Note: the PDK is modified. The flow below ran on ASAP7 with modified .lib files, in which the cells' delays, pin capacitances and power were randomly rescaled. The results are therefore not those of the original ASAP7. The other PDK files (.lef, .gds, wire RC) are unchanged.

## config.mk

```make
export PLATFORM = asap7
export DESIGN_NAME = risc_pipe_ctrl
export DESIGN_NICKNAME = d
export VERILOG_FILES = /design/src/rtl/risc_pipe_ctrl_pkg.sv /design/src/rtl/risc_pipe_ctrl_fwd.sv /design/src/rtl/risc_pipe_ctrl.sv
export SDC_FILE = /design/constraint.sdc
export NUM_CORES = 1
export LEC_CHECK = 0
export BUFFER_PORTS_ARGS = -buffer_cell BUFx2_ASAP7_75t_R
export CAP_MARGIN = 20
export CELL_PAD_IN_SITES_DETAIL_PLACEMENT = 1
export CELL_PAD_IN_SITES_GLOBAL_PLACEMENT = 1
export CORE_AREA = 1 1 10.7 15.7
export CORNER = TC
export DETAILED_ROUTE_END_ITERATION = 6
export DIE_AREA = 0 0 11.7 16.7
export PLACE_DENSITY = 0.57
export SETUP_SLACK_MARGIN = 30.0
export SYNTH_ARGS = -nofsm -noshare
export SYNTH_HDL_FRONTEND = slang
export SYNTH_HIERARCHICAL = 1
export SYNTH_MINIMUM_KEEP_SIZE = 0
export SYNTH_SLANG_ARGS = --single-unit
export TC_NLDM_LIB_FILES = /design/modified/asap7sc7p5t_AO_RVT_TT_nldm_211120.lib /design/modified/asap7sc7p5t_INVBUF_RVT_TT_nldm_220122.lib /design/modified/asap7sc7p5t_OA_RVT_TT_nldm_211120.lib /design/modified/asap7sc7p5t_SIMPLE_RVT_TT_nldm_211120.lib /design/modified/asap7sc7p5t_SEQ_RVT_TT_nldm_220123.lib
export TNS_END_PERCENT = 5
```

## constraint.sdc

```tcl
# times in ps, capacitances in fF
create_clock -name clk -period 690 [get_ports clk]
set_clock_uncertainty 15 [all_clocks]
set_input_delay 0 -clock clk [delete_from_list [all_inputs] [get_ports clk]]
set_output_delay 0 -clock clk [all_outputs]
set_load 5 [all_outputs]
```

## src/rtl/risc_pipe_ctrl_pkg.sv

```systemverilog
// Shared constants for the RISC pipeline control block: forwarding selects and stage indices.
package risc_pipe_ctrl_pkg;

  localparam logic [1:0] FWD_REG = 2'd0;
  localparam logic [1:0] FWD_EX  = 2'd1;
  localparam logic [1:0] FWD_WB  = 2'd2;

  localparam int unsigned STG_IF  = 0;
  localparam int unsigned STG_DOF = 1;
  localparam int unsigned STG_EX  = 2;

endpackage

```

## src/rtl/risc_pipe_ctrl_fwd.sv

```systemverilog
// Operand forwarding compare for one DOF source: EX result wins over WB, r0 never forwards.
module risc_pipe_ctrl_fwd
  import risc_pipe_ctrl_pkg::*;
#(
  parameter int unsigned ADDR_W = 5
) (
  input  logic [ADDR_W-1:0] src,
  input  logic              src_used,
  input  logic [ADDR_W-1:0] ex_dr,
  input  logic              ex_rw,
  input  logic              ex_valid,
  input  logic [ADDR_W-1:0] wb_dr,
  input  logic              wb_rw,
  input  logic              wb_valid,
  output logic              ex_match,
  output logic [1:0]        sel
);

  logic src_live;
  logic wb_match;

  assign src_live = src_used & (|src);
  assign ex_match = src_live & ex_rw & ex_valid & (ex_dr == src);
  assign wb_match = src_live & wb_rw & wb_valid & (wb_dr == src);

  always_comb begin
    sel = FWD_REG;
    if (ex_match) begin
      sel = FWD_EX;
    end else if (wb_match) begin
      sel = FWD_WB;
    end
  end

endmodule

```

## src/rtl/risc_pipe_ctrl.sv

```systemverilog
// Pipeline control for the IF/DOF/EX/WB datapath: valid/halt tracking, forwarding, load-use
// stall, branch flush with shadow, reset warm-up, sticky halt and performance counters.
module risc_pipe_ctrl
  import risc_pipe_ctrl_pkg::*;
#(
  parameter int unsigned ADDR_W  = 5,
  parameter int unsigned STAGES  = 4,
  parameter int unsigned WARMUP  = 2,
  parameter int unsigned MEM_LAT = 0,
  parameter int unsigned SHADOW  = 1
) (
  input  logic              clk,
  input  logic              rst_n,
  input  logic [ADDR_W-1:0] id_sa,
  input  logic [ADDR_W-1:0] id_sb,
  input  logic              id_use_a,
  input  logic              id_use_b,
  input  logic [ADDR_W-1:0] ex_dr,
  input  logic              ex_rw,
  input  logic              ex_is_load,
  input  logic [ADDR_W-1:0] wb_dr,
  input  logic              wb_rw,
  input  logic              ex_br_taken,
  input  logic              if_halt,
  output logic              pc_load,
  output logic [STAGES-1:0] stage_valid,
  output logic              flush_if,
  output logic              flush_id,
  output logic [1:0]        fwd_a_sel,
  output logic [1:0]        fwd_b_sel,
  output logic              halt,
  output logic [31:0]       retire_cnt,
  output logic [15:0]       stall_cnt
);

  localparam int unsigned WarmW = $clog2(WARMUP + 1);

  logic [WarmW-1:0]  warm_q;
  logic [STAGES-1:0] valid_q, valid_d;
  logic [STAGES-1:0] hmark_q, hmark_d;
  logic [1:0]        shadow_q;
  logic              halt_q;
  logic [31:0]       retire_q;
  logic [15:0]       stall_q;

  logic warm_done;
  logic fetch_ok;
  logic a_ex_match;
  logic b_ex_match;
  logic stall;
  logic retire;

  risc_pipe_ctrl_fwd #(
    .ADDR_W(ADDR_W)
  ) u_fwd_a (
    .src     (id_sa),
    .src_used(id_use_a),
    .ex_dr   (ex_dr),
    .ex_rw   (ex_rw),
    .ex_valid(valid_q[STG_EX]),
    .wb_dr   (wb_dr),
    .wb_rw   (wb_rw),
    .wb_valid(valid_q[STAGES-1]),
    .ex_match(a_ex_match),
    .sel     (fwd_a_sel)
  );

  risc_pipe_ctrl_fwd #(
    .ADDR_W(ADDR_W)
  ) u_fwd_b (
    .src     (id_sb),
    .src_used(id_use_b),
    .ex_dr   (ex_dr),
    .ex_rw   (ex_rw),
    .ex_valid(valid_q[STG_EX]),
    .wb_dr   (wb_dr),
    .wb_rw   (wb_rw),
    .wb_valid(valid_q[STAGES-1]),
    .ex_match(b_ex_match),
    .sel     (fwd_b_sel)
  );

  assign warm_done = (warm_q == WarmW'(WARMUP));
  assign fetch_ok  = warm_done & ~halt_q;

  // A taken branch discards the dependent instruction, so the flush overrides the stall.
  assign stall = (MEM_LAT != 0) & ex_is_load & (a_ex_match | b_ex_match) & ~ex_br_taken & ~halt_q;

  assign pc_load  = fetch_ok & ~stall;
  assign flush_if = ex_br_taken | (shadow_q != 2'd0);
  assign flush_id = ex_br_taken;
  assign retire   = valid_q[STAGES-1] & ~hmark_q[STAGES-1] & ~halt_q;

  always_comb begin
    valid_d = valid_q;
    hmark_d = hmark_q;
    if (!halt_q) begin
      for (int k = STG_EX + 1; k < STAGES; k++) begin
        valid_d[k] = valid_q[k-1];
        hmark_d[k] = hmark_q[k-1];
      end
      // EX receives a bubble while IF/DOF hold during a stall.
      valid_d[STG_EX] = valid_q[STG_DOF] & ~flush_id & ~stall;
      hmark_d[STG_EX] = hmark_q[STG_DOF] & ~flush_id & ~stall;
      if (!stall) begin
        valid_d[STG_DOF] = valid_q[STG_IF] & ~flush_id;
        hmark_d[STG_DOF] = hmark_q[STG_IF] & ~flush_id;
        valid_d[STG_IF]  = fetch_ok & ~flush_if;
        hmark_d[STG_IF]  = fetch_ok & ~flush_if & if_halt;
      end
    end
  end

  always_ff @(posedge clk or negedge rst_n) begin
    if (!rst_n) begin
      warm_q   <= '0;
      valid_q  <= '0;
      hmark_q  <= '0;
      shadow_q <= 2'd0;
      halt_q   <= 1'b0;
      retire_q <= '0;
      stall_q  <= '0;
    end else begin
      if (!warm_done) begin
        warm_q <= warm_q + WarmW'(1);
      end
      valid_q <= valid_d;
      hmark_q <= hmark_d;
      halt_q  <= halt_q | (&hmark_d);
      if (ex_br_taken) begin
        shadow_q <= 2'(SHADOW);
      end else if (shadow_q != 2'd0) begin
        shadow_q <= shadow_q - 2'd1;
      end
      if (retire && (retire_q != '1)) begin
        retire_q <= retire_q + 32'd1;
      end
      if (stall && (stall_q != '1)) begin
        stall_q <= stall_q + 16'd1;
      end
    end
  end

  assign stage_valid = valid_q;
  assign halt        = halt_q;
  assign retire_cnt  = retire_q;
  assign stall_cnt   = stall_q;

endmodule

```

## asap7_excerpts/config.mk

```make
# From asap7/config.mk (excerpt)
# A value set with ?= is a default, which the design's own settings replace.
export DONT_USE_CELLS          = *x1p*_ASAP7* *xp*_ASAP7*
export DONT_USE_CELLS          += SDF* ICG*
export IO_PLACER_H             ?= M4
export IO_PLACER_V             ?= M5
export PLACE_DENSITY ?= 0.60
export MIN_ROUTING_LAYER       ?= M2
export MIN_CLK_ROUTING_LAYER   ?= M4
export MAX_ROUTING_LAYER       ?= M7
```

## asap7_excerpts/tech.lef

```lef
# From asap7/lef/asap7_tech_1x_201209.lef (excerpt)
LAYER M2
  TYPE ROUTING ;
  DIRECTION HORIZONTAL ;
  WIDTH 0.018 ;
  PITCH 0.045 0.036 ;
END M2
LAYER M3
  TYPE ROUTING ;
  DIRECTION VERTICAL ;
  PITCH 0.036 ;
  WIDTH 0.018 ;
END M3
LAYER M4
  TYPE ROUTING ;
  DIRECTION HORIZONTAL ;
  PITCH 0.048 ;
  WIDTH 0.024 ;
END M4
LAYER M5
  TYPE ROUTING ;
  DIRECTION VERTICAL ;
  PITCH 0.048 ;
  WIDTH 0.024 ;
END M5
LAYER M6
  TYPE ROUTING ;
  DIRECTION HORIZONTAL ;
  PITCH 0.064 ;
  WIDTH 0.032 ;
END M6
LAYER M7
  TYPE ROUTING ;
  DIRECTION VERTICAL ;
  PITCH 0.064 ;
  WIDTH 0.032 ;
  TYPE ROUTING ;
  DIRECTION VERTICAL ;
END M7
# From asap7/lef/asap7sc7p5t_28_R_1x_220121a.lef (excerpt)
SITE asap7sc7p5t
  CLASS CORE ;
  SIZE 0.054 BY 0.270 ;
END asap7sc7p5t
```

## asap7_excerpts/setRC.tcl

```tcl
# From asap7/setRC.tcl (excerpt)
# Resistance in kohm and capacitance in fF, per um of wire. Final timing uses extracted values instead.
set_layer_rc -layer M2 -resistance 4.62311E-02 -capacitance 1.84542E-01
set_layer_rc -layer M3 -resistance 3.63251E-02 -capacitance 1.53955E-01
set_layer_rc -layer M4 -resistance 2.03083E-02 -capacitance 1.89434E-01
set_layer_rc -layer M5 -resistance 1.93005E-02 -capacitance 1.71593E-01
set_layer_rc -layer M6 -resistance 1.18619E-02 -capacitance 1.76146E-01
set_layer_rc -layer M7 -resistance 1.25311E-02 -capacitance 1.47030E-01
set_wire_rc -signal -resistance 3.23151E-02 -capacitance 1.73323E-01
set_wire_rc -clock -resistance 5.13971E-02 -capacitance 1.44549E-01
```

## asap7_excerpts/modified/cells.lib

```liberty
/* Modified .lib (not the original ASAP7 values) */
/* An excerpt, not the whole library; the values are the modified ones that the flow read. It holds,
   for a selection of cell families, the type with the most instances after synthesis. It also
   covers part of the worst setup path after synthesis. Delay tables are given for some arcs of that
   path, cut to the rows and columns near its slews and loads. Of an arc's conditions, only those
   that set its delay on the path are kept. Further tables are examples, with their first few index
   points only. Units and nominal conditions, the same in each file, are given once. Other cells,
   attributes and tables are omitted. */
/* /design/modified/asap7sc7p5t_AO_RVT_TT_nldm_211120.lib (modified) */
library (asap7sc7p5t_AO_RVT_TT_nldm_211120) {
  delay_model : table_lookup;
  capacitive_load_unit (1,ff);
  leakage_power_unit : "1pW";
  time_unit : "1ps";
  voltage_unit : "1V";
  input_threshold_pct_fall : 50;
  input_threshold_pct_rise : 50;
  nom_voltage : 0.7;
  output_threshold_pct_fall : 50;
  output_threshold_pct_rise : 50;
  slew_lower_threshold_pct_fall : 10;
  slew_lower_threshold_pct_rise : 10;
  slew_upper_threshold_pct_fall : 90;
  slew_upper_threshold_pct_rise : 90;
  lu_table_template (delay_template_7x7_x1) {
    variable_1 : input_net_transition;
    variable_2 : total_output_net_capacitance;
  }
  cell (AOI21x1_ASAP7_75t_R) {
    area : 0.11664;
    leakage_power () {
      value : 71.097;
    }
    pin (Y) {
      direction : output;
      function : "(!A1 * !B) + (!A2 * !B)";
      timing () {
        related_pin : "A1";
        timing_sense : negative_unate;
        timing_type : combinational;
        cell_rise (delay_template_7x7_x1) {
          index_1 ("5, 10, 20");
          index_2 ("0.36, 0.72");
          values ( \
            "7.31935, 8.68816", \
            "8.43658, 9.7924", \
            "10.1035, 11.7357" \
          );
        }
      }
    }
    pin (A1) {
      direction : input;
      capacitance : 1.1904;
    }
    pin (A2) {
      direction : input;
      capacitance : 1.03072;
    }
    pin (B) {
      direction : input;
      capacitance : 1.21378;
    }
  }
}
/* /design/modified/asap7sc7p5t_INVBUF_RVT_TT_nldm_220122.lib (modified) */
library (asap7sc7p5t_INVBUF_RVT_TT_nldm_211120) {
  lu_table_template (delay_template_7x7_x1) {
    variable_1 : input_net_transition;
    variable_2 : total_output_net_capacitance;
  }
  cell (BUFx2_ASAP7_75t_R) {
    area : 0.0729;
    leakage_power () {
      value : 87.3126;
    }
    pin (Y) {
      direction : output;
      function : "A";
      timing () {
        related_pin : "A";
        timing_sense : positive_unate;
        timing_type : combinational;
        cell_rise (delay_template_7x7_x1) {
          index_1 ("5, 10, 20");
          index_2 ("1.44, 2.88, 5.76");
          values ( \
            "10.1121, 12.0919, 15.6595", \
            "11.1735, 13.1117, 16.7447", \
            "13.1025, 15.0538, 18.6057" \
          );
        }
      }
    }
    pin (A) {
      direction : input;
      capacitance : 0.560993;
    }
  }
  cell (INVx1_ASAP7_75t_R) {
    area : 0.04374;
    leakage_power () {
      value : 23.0215;
    }
    pin (Y) {
      direction : output;
      function : "!A";
      timing () {
        related_pin : "A";
        timing_sense : negative_unate;
        timing_type : combinational;
        cell_rise (delay_template_7x7_x1) {
          index_1 ("5, 10");
          index_2 ("0.72, 1.44, 2.88");
          values ( \
            "6.14736, 8.75871, 13.8622", \
            "7.74243, 10.3382, 15.4085" \
          );
        }
      }
    }
    pin (A) {
      direction : input;
      capacitance : 0.489743;
    }
  }
}
/* /design/modified/asap7sc7p5t_OA_RVT_TT_nldm_211120.lib (modified) */
library (asap7sc7p5t_OA_RVT_TT_nldm_211120) {
  lu_table_template (delay_template_7x7_x1) {
    variable_1 : input_net_transition;
    variable_2 : total_output_net_capacitance;
  }
  cell (OAI21x1_ASAP7_75t_R) {
    area : 0.11664;
    leakage_power () {
      value : 84.051;
    }
    pin (Y) {
      direction : output;
      function : "(!A1 * !A2) + (!B)";
      timing () {
        related_pin : "A1";
        timing_sense : negative_unate;
        timing_type : combinational;
        cell_rise (delay_template_7x7_x1) {
          index_1 ("5, 10, 20");
          index_2 ("0.72, 1.44");
          values ( \
            "8.3686, 10.6769", \
            "9.59737, 11.9289", \
            "12.1461, 14.5986" \
          );
        }
      }
    }
    pin (A1) {
      direction : input;
      capacitance : 1.1569;
    }
    pin (A2) {
      direction : input;
      capacitance : 0.990597;
    }
    pin (B) {
      direction : input;
      capacitance : 1.30072;
    }
  }
}
/* /design/modified/asap7sc7p5t_SIMPLE_RVT_TT_nldm_211120.lib (modified) */
library (asap7sc7p5t_SIMPLE_RVT_TT_nldm_211120) {
  lu_table_template (delay_template_7x7_x1) {
    variable_1 : input_net_transition;
    variable_2 : total_output_net_capacitance;
  }
  power_lut_template (power_template_7x7_x1) {
    variable_1 : input_transition_time;
    variable_2 : total_output_net_capacitance;
  }
  cell (AND4x1_ASAP7_75t_R) {
    area : 0.10206;
    leakage_power () {
      value : 36.8511;
    }
    pin (Y) {
      direction : output;
      function : "(A * B * C * D)";
      timing () {
        related_pin : "A";
        timing_sense : positive_unate;
        timing_type : combinational;
        cell_rise (delay_template_7x7_x1) {
          index_1 ("5, 10");
          index_2 ("0.72, 1.44");
          values ( \
            "18.2272, 21.0821", \
            "19.0084, 21.8878" \
          );
        }
      }
    }
    pin (A) {
      direction : input;
      capacitance : 0.582728;
    }
    pin (B) {
      direction : input;
      capacitance : 0.541471;
    }
    pin (C) {
      direction : input;
      capacitance : 0.538318;
    }
    pin (D) {
      direction : input;
      capacitance : 0.556423;
    }
  }
  cell (NAND2x1_ASAP7_75t_R) {
    area : 0.08748;
    leakage_power () {
      value : 47.4425;
    }
    pin (Y) {
      direction : output;
      function : "(!A) + (!B)";
      timing () {
        related_pin : "A";
        timing_sense : negative_unate;
        timing_type : combinational;
        cell_rise (delay_template_7x7_x1) {
          index_1 ("5, 10");
          index_2 ("0.72, 1.44, 2.88");
          values ( \
            "8.30168, 10.673, 15.2982", \
            "9.674, 12.1232, 16.733" \
          );
        }
      }
    }
    pin (A) {
      direction : input;
      capacitance : 0.891165;
    }
    pin (B) {
      direction : input;
      capacitance : 0.891298;
    }
  }
  cell (NOR2x1_ASAP7_75t_R) {
    area : 0.08748;
    leakage_power () {
      value : 63.1884;
    }
    pin (Y) {
      direction : output;
      function : "(!A * !B)";
      timing () {
        related_pin : "A";
        timing_sense : negative_unate;
        timing_type : combinational;
        cell_rise (delay_template_7x7_x1) {
          index_1 ("5, 10, 20");
          index_2 ("0.72, 1.44, 2.88");
          values ( \
            "5.60268, 7.29635, 10.6329", \
            "6.51035, 8.2174, 11.5713", \
            "7.95149, 9.85099, 13.2229" \
          );
        }
      }
    }
    pin (A) {
      direction : input;
      capacitance : 1.0314;
    }
    pin (B) {
      direction : input;
      capacitance : 1.0477;
    }
  }
  cell (OR4x1_ASAP7_75t_R) {
    area : 0.10206;
    leakage_power () {
      value : 38.1956;
    }
    pin (Y) {
      direction : output;
      function : "(A) + (B) + (C) + (D)";
      timing () {
        related_pin : "C";
        timing_sense : positive_unate;
        timing_type : combinational;
        cell_fall (delay_template_7x7_x1) {
          index_1 ("10, 20");
          index_2 ("1.44, 2.88, 5.76");
          values ( \
            "41.0928, 47.6996, 58.7343", \
            "43.1296, 49.7185, 60.7637" \
          );
        }
      }
      timing () {
        related_pin : "D";
        timing_sense : positive_unate;
        timing_type : combinational;
        cell_fall (delay_template_7x7_x1) {
          index_1 ("10, 20, 40, 80");
          index_2 ("0.72, 1.44");
          values ( \
            "37.6846, 41.7428", \
            "39.549, 43.6281", \
            "42.9612, 47.0284", \
            "47.8582, 52.0525" \
          );
        }
      }
      internal_power () {
        related_pin : "D";
        rise_power (power_template_7x7_x1) {
          index_1 ("5, 10");
          index_2 ("0.72, 1.44");
          values ( \
            "0.122168, 0.127194", \
            "0.118263, 0.123049" \
          );
        }
      }
    }
    pin (A) {
      direction : input;
      capacitance : 0.482902;
    }
    pin (B) {
      direction : input;
      capacitance : 0.447003;
    }
    pin (C) {
      direction : input;
      capacitance : 0.443699;
    }
    pin (D) {
      direction : input;
      capacitance : 0.459458;
    }
  }
  cell (OR5x1_ASAP7_75t_R) {
    area : 0.11664;
    pin (Y) {
      direction : output;
      function : "(A) + (B) + (C) + (D) + (E)";
      timing () {
        related_pin : "E";
        timing_sense : positive_unate;
        timing_type : combinational;
        cell_fall (delay_template_7x7_x1) {
          index_1 ("10, 20");
          index_2 ("0.72, 1.44, 2.88");
          values ( \
            "46.5301, 51.051, 58.3369", \
            "48.4148, 52.9409, 60.2208" \
          );
        }
      }
    }
    pin (A) {
      direction : input;
      capacitance : 0.418495;
    }
    pin (B) {
      direction : input;
      capacitance : 0.38043;
    }
    pin (C) {
      direction : input;
      capacitance : 0.379085;
    }
    pin (D) {
      direction : input;
      capacitance : 0.379595;
    }
    pin (E) {
      direction : input;
      capacitance : 0.409815;
    }
  }
  cell (TIEHIx1_ASAP7_75t_R) {
    area : 0.04374;
    leakage_power () {
      value : 0.666393;
    }
    pin (H) {
      direction : output;
      function : "1";
    }
  }
  cell (XNOR2x1_ASAP7_75t_R) {
    area : 0.17496;
    pin (Y) {
      direction : output;
      function : "(A * B) + (!A * !B)";
      timing () {
        related_pin : "B";
        timing_sense : negative_unate;
        timing_type : combinational;
        when : "!A";
        cell_rise (delay_template_7x7_x1) {
          index_1 ("10, 20");
          index_2 ("0.72, 1.44");
          values ( \
            "11.1577, 13.9955", \
            "13.554, 16.5857" \
          );
        }
      }
    }
    pin (A) {
      direction : input;
      capacitance : 1.41319;
    }
    pin (B) {
      direction : input;
      capacitance : 1.41021;
    }
  }
  cell (XNOR2x2_ASAP7_75t_R) {
    area : 0.16038;
    leakage_power () {
      value : 99.3455;
    }
    pin (Y) {
      direction : output;
      function : "(A * B) + (!A * !B)";
      internal_power () {
        related_pin : "B";
        when : "!A";
        rise_power (power_template_7x7_x1) {
          index_1 ("5, 10");
          index_2 ("1.44, 2.88, 5.76");
          values ( \
            "0.685567, 0.696541, 0.707323", \
            "0.680025, 0.690543, 0.700931" \
          );
        }
      }
    }
    pin (A) {
      direction : input;
      capacitance : 0.904569;
    }
    pin (B) {
      direction : input;
      capacitance : 0.874524;
    }
  }
}
/* /design/modified/asap7sc7p5t_SEQ_RVT_TT_nldm_220123.lib (modified) */
library (asap7sc7p5t_SEQ_RVT_TT_nldm_220123) {
  lu_table_template (delay_template_7x7) {
    variable_1 : input_net_transition;
    variable_2 : total_output_net_capacitance;
  }
  power_lut_template (passive_power_template_7x1) {
    variable_1 : input_transition_time;
  }
  cell (DFFASRHQNx1_ASAP7_75t_R) {
    area : 0.37908;
    leakage_power () {
      value : 193.332;
    }
    pin (QN) {
      direction : output;
      function : "IQN";
      timing () {
        related_pin : "CLK";
        timing_sense : non_unate;
        timing_type : rising_edge;
        cell_fall (delay_template_7x7) {
          index_1 ("5, 10");
          index_2 ("1.44, 2.88, 5.76, 11.52");
          values ( \
            "51.7384, 59.8223, 71.7743, 91.0114", \
            "53.2735, 61.3614, 73.3133, 92.5547" \
          );
        }
      }
    }
    pin (CLK) {
      direction : input;
      capacitance : 0.370319;
      internal_power () {
        when : "(!D * !RESETN * !SETN * !QN)";
        rise_power (passive_power_template_7x1) {
          index_1 ("5, 10, 20");
          values ( \
            "0.325757, 0.322212, 0.316258" \
          );
        }
      }
    }
    pin (D) {
      direction : input;
      capacitance : 0.449343;
    }
    pin (RESETN) {
      direction : input;
      capacitance : 0.591832;
    }
    pin (SETN) {
      direction : input;
      capacitance : 0.86356;
    }
    ff (IQN,IQNN) {
      clear : "!SETN";
      clocked_on : "CLK";
      next_state : "!D";
      preset : "!RESETN";
    }
  }
}
```

(results with the modified .lib)
# Word-level counts from Yosys, hierarchy flattened
# Index checks and enable logic that the tools add are counted.
# op_classes
n_eq_ne	6
order_cmp	0
mux	7
div_mod_pow	0
bitwise	29
shift	0
n_addsub	3
mul	0
reduce_logical	6
# op_table
cell	n
$add 32x1->32 const B	1
$ne 32x32->1 const B	1
$and 1x1->1	23
$eq 5x5->1	4
$mux 2	6
$reduce_or 5->1	2
$mux 4	1
$not 1->1	4
$reduce_and 4->1	1
$reduce_bool 2->1	2
$add 2x1->2 const B	1
$eq 2x2->1 const B	1
$or 1x1->1	2
$sub 2x1->2 const B	1
$logic_and 1x1->1	1
# word_totals
inputBits	29
ff_bits	45
output_inout_bits	60
mem_count	0
rom_bits	0
ramBits	0
elab_cells	57
latchBits	0

# Logic depth before layout (Yosys ltp)
# logic_depth
ltp_word	8
ltp_mapped	6
mapped_depth_nobuf	5

# Modules after synthesis
# Netlist, hierarchy kept.
# by_module_without_submodules
module	cells_per_inst	n_inst	seq_area_each_um2	area_per_inst_um2
risc_pipe_ctrl	238	1	17.059	34.934
risc_pipe_ctrl_fwd	19	2	0.000	2.566

# Worst setup path after synthesis
# No wires, ideal clock.
# synth_timing
path_kind	reg-to-reg
start	register retire_q[23], in the netlist retire_cnt[23]
end	register retire_q[29], in the netlist retire_cnt[29]
stages_incl_launch_ff	6
path_buffers	0
setup_ps	25.2
t_arrival_ps	250.9
period_less_slack_ps	291.1
t_required_ps	649.8
setup_slack_ps	398.9
path_cell_list	DFFASRHQNx1 OR4x1 OR4x1 OR5x1 OR4x1 XNOR2x1
# synth_between
elab_chain_len	2
elab_cells_between_ends	3
cone_classes	1 x add/sub; 1 x eq/ne; 1 x reduce/logical
# synth_lines
element	line_no	rtl
start, declared	risc_pipe_ctrl.sv:43	logic [31:0] retire_q;
start signal, assigned	risc_pipe_ctrl.sv:136	retire_q <= retire_q + 32'd1;
parallel branches: the longest is 2 deep, another holds $add 32x1->32	n/a	
# Several ways; the timed one is not identified.
# A chain may end at the register's enable or synchronous reset.

# Worst setup path after layout
# layout_timing
start	register halt_q, in the netlist halt
end	register retire_q[26], in the netlist retire_cnt[26]
# layout_between
elab_chain_len	3
# layout_lines
element	line_no	rtl
start, declared	risc_pipe_ctrl.sv:42	logic halt_q;
start signal, assigned	risc_pipe_ctrl.sv:129	halt_q <= halt_q | (&hmark_d);
$not 1->1	risc_pipe_ctrl.sv:92	assign retire = valid_q[STAGES-1] & ~hmark_q[STAGES-1] & ~halt_q;
$and 1x1->1	risc_pipe_ctrl.sv:92	
$logic_and 1x1->1	risc_pipe_ctrl.sv:135	if (retire && (retire_q != '1)) begin
# Every way passes these cells.

# Use of the excerpt's cells after synthesis
# synth_cells_by_type
cell_type	n	total_area_um2
INVx1	46	2.012
DFFASRHQNx1	45	17.059
XNOR2x2	36	5.774
OR4x1	30	3.062
BUFx2	25	1.822
XNOR2x1	9	1.575
OR5x1	8	0.933
AND4x1	8	0.816
NOR2x1	6	0.525
NAND2x1	5	0.437
OAI21x1	4	0.467
AOI21x1	3	0.350
TIEHIx1	1	0.044
types not in the excerpt (17)	50	5.190
all cells	276	40.066

# Worst setup path after synthesis, arc by arc
# No wires, ideal clock.
# synth_launch
path_kind	reg-to-reg
launch_clock_arrival_ps	0.0
# synth_arcs
cell_type	arc	edges	input_transition_ps	fanout	load_cap_fF	arc_delay_ps	out_arrival_ps
DFFASRHQNx1	CLK -> QN	rise -> fall	0.0	6	3.48	60.8	60.8
OR4x1	D -> Y	fall -> fall	37.4	3	1.31	45.9	106.6
OR4x1	C -> Y	fall -> fall	18.5	3	1.48	43.0	149.6
OR5x1	E -> Y	fall -> fall	19.6	1	0.46	46.7	196.3
OR4x1	D -> Y	fall -> fall	14.2	1	1.41	42.4	238.7
XNOR2x1	B -> Y	fall -> rise	19.0	1	0.45	12.2	250.9
# synth_capture
t_arrival_ps	250.9
t_required_ps	649.8
setup_slack_ps	398.9

(results with the modified .lib)
==> impl_metrics.py <==
metrics = {
    "run_status": {
        "status": "completed",
    },
    "placement": {
        "dp_hpwl_um": 724,
        "io_buffers": 71,
        "placed_cells": 489,
        "gp_congestion": 0.5345,
        "post-place-ws_ps": 299.4,
    },
    "grt": {
        "first_global_vias": 2975,
        "grtUsageTotal_pct": 5.877,
        "grt_first_pass_wirelength_um": 1468,
        "overflow": 0,
        "grt_max_degree": 46,
    },
    "synthesis": {
        "yosys.area_share.adder_pct": 0,
        "yosysTopAreaCellShare_pct": 42.58,
        "synth_comb_area_leader": "simple AND/OR/NAND/NOR gates",
        "synthXorXnorAreaFrac_pct": 18.74,
        "syn_area_per_cell_um2": 0.1452,
        "yosysUniqueCellTypes": 30,
        "synth_cells": 276,
        "synth_area_leaders": "DFFASRHQNx1 (43%), XNOR2x2 (14%), OR4x1 (7.6%), INVx1 (5.0%), BUFx2 (4.5%)",
        "yosysTopAreaCell": "DFFASRHQNx1",
        "yosysWarnings": 34,
        "ys_ff_latch": 45,
        "syn_area_um2": 40.07,
        "synth_compound_area_share_pct": 5.422,
        "yosys.area_share.simple_pct": 23.47,
        "ys_seq_area_share_pct": 42.58,
    },
    "route": {
        "m2_length_um": 311,
        "route.detailed.drc": 0,
        "post_drt_wl_per_cell_um": 1.810,
        "vias": 2907,
        "wl_m4_um": 69,
        "drtIter0Drc": 45,
        "ant_nets": 0,
        "dr_wl_m3_um": 492,
        "via_per_inst": 5.689,
        "firstDrtPassIters": 3,
        "routed_wirelength_um": 925,
    },
    "timing": {
        "slew_viol_final": 0,
        "fin_tns_setup_ps": 0,
        "rsz0062_at_grt": "false",
        "final.setup.worst_slack_ps": 301.1,
        "worst_pin_slew_ps": 119.8,
        "setup_viol": 0,
        "slew_headroom_pct": 62.55,
        "min_period_ps": 388.9,
        "fmax_ghz": 2.571,
        "hold_violations": 0,
        "period_share_pct": 56.36,
    },
    "cells_and_area": {
        "num_antenna_cells": 0,
        "nNetsFinal": 431,
        "syn_to_final_growth_pct": 27.36,
        "drive_gt1_share_pct": 35.98,
        "final_cells": 511,
    },
    "die": {
        "die_y_um": 16.70,
        "start_util_pct": 28.43,
        "die_w_um": 11.70,
        "fp-row-count": 54,
        "io_pins": 89,
        "die_area_um2": 195.4,
        "coreArea_um2": 140.9,
    },
    "clock_tree": {
        "cts_resized": 0,
        "cts_buffers": 5,
        "cts_max_level": 2,
        "cts_buffer_depth": 2,
        "cts.clk_slew.worst_paths_ps": 13,
        "tritoncts": "done",
        "root_buffer": "BUFx4",
        "cts_sinks": 45,
        "clk_latency_ps": 32,
    },
    "critical_path": {
        "worstSetupPathType": "flop to flop",
        "path_max_fanout": 15,
        "crit_required_ps": 692,
        "worstSetupStartpointType": "flop",
        "cp.arrival_ps": 391,
        "end_kind": "flop",
    },
    "power_and_ir_drop": {
        "p_per_area_mw_per_mm2": 2812,
        "ir_drop_v": 0.0007817,
        "p_leak_nw": 19.55,
        "p_total_w": 0.0001435,
    },
    "job": {
        "cap_violations": 0,
    },
    "hold_path": {
        "hold_path.class": "input port to flop",
    },
}
area by class of cell:
type	count	area (um^2)
tap	108	3.149
tie	61	2.668
clock buffer	8	0.8602
fill	881	89.90
sequential	45	17.06
multi-input combinational	158	19.09
timing repair buffer	85	6.197
inverter	46	2.012
worst max-delay path, cell delays in order (launching register included):
cell,delay (ps)
DFFASRHQNx1,94
INVx1,40
OR3x1,60
OR3x1,80
OR4x1,53
XNOR2x2,29
cells in the mapped netlist:
library cell / instances
OR5x1: 8
OR4x2: 2
OR3x1: 16
BUFx2: 25
OA21x2: 4
AND3x1: 5
INVx1: 46
DFFASRHQNx1: 45
TIEHIx1: 1
OR2x2: 2
AND4x1: 8
XNOR2x2: 36
OAI21x1: 4
AOI21x1: 3
AND4x2: 2
NOR2x1: 6
NAND2x1: 5
NOR3x1: 3
XOR2x2: 1
AND2x2: 2
AO32x1: 1
XNOR2x1: 9
OR4x1: 30
OR5x2: 2
OA22x2: 1
OAI22x1: 2
TIELOx1: 1
AO21x1: 3
AND5x1: 2
AO22x1: 1
flip-flops by register name (all words and copies together), names as in the netlist:
| name | flops |
|---|---|
| hmark_q | 4 |
| halt | 1 |
| retire_cnt | 32 |
| warm_q | 2 |
| stage_valid | 4 |
| shadow_q | 2 |
cell families (layout without fill, tap and decap cells):
logic type / count (synthesis) / count (layout)
xor+xnor: 46 / 46
buf+inv: 71 / 139
other cells: 2 / 61
simple gates: 93 / 93
compound gates: 19 / 19
flops: 45 / 45
where the power goes:
part	switching, W	total, W	internal (W)
clock	0.0000215	0.0000409	0.0000194
combinational	0.0000204	0.0000372	0.0000168
sequential	0.00000369	0.0000654	0.0000617
layout by cell type (no fill, tap or decap), drive strengths merged, types with 3 or more instances in the layout:
master and instances:
BUF 93, INV 46, DFFASRHQN 45, TIEHI 45, XNOR2 45, OR4 32
OR3 16, TIELO 16, OR5 10, AND4 10, NOR2 6, NAND2 5
AND3 5, OAI21 4, OA21 4, AO21 3, NOR3 3, AOI21 3
path summary, 6_finish.rpt:
path | start | endpoint | slack [ps] | depth (start not counted)
worst max-delay path | halt$_DFF_PN0_ | retire_cnt[26]$_DFFE_PN0P_ | 301 | 5
worst min-delay path | ex_br_taken | shadow_q[1]$_DFFE_PN0P_ | 6 | 7
worst max register to register | halt$_DFF_PN0_ | retire_cnt[26]$_DFFE_PN0P_ | 301 | 5
worst min register to register | stage_valid[1]$_DFFE_PN0N_ | stage_valid[1]$_DFFE_PN0N_ | 34 | 1
max in group asynchronous | rst_n | hmark_q[0]$_DFF_PN0_ | 626 | 6
min in group asynchronous | rst_n | retire_cnt[17]$_DFFE_PN0P_ | 6 | 6
repair_timing:
item | 4_1_cts | 5_1_grt
endpoints found under the hold margin | 54 | 0
endpoints found under the setup margin | 0 | 0
hold buffers | 14 | 0
setup buffers | 0 | 0
metal layers:
metal	GRT usage (%)	vias to the layer above	part of all wire, %
M2	10.84	1611	34
M3	12.98	142	53
M4	2.245	53	7.5
M5	2.420	0	5.5
M1	-	1101	-
M6	0	0	0
M7	0	-	0
per-stage QoR:
step                      cell area, um^2  hold slack [ps]  util (%)
final                               51.03            5.660     36.21
after global routing                51.03            4.700     36.21
after CTS                           51.03            4.555     36.21
after detailed placement            49.15            2.868     34.87
after global placement              49.15            1.960     34.87
after floorplan                     42.65           -33.83         -
Note: power is estimated with default switching activity, not from simulation.
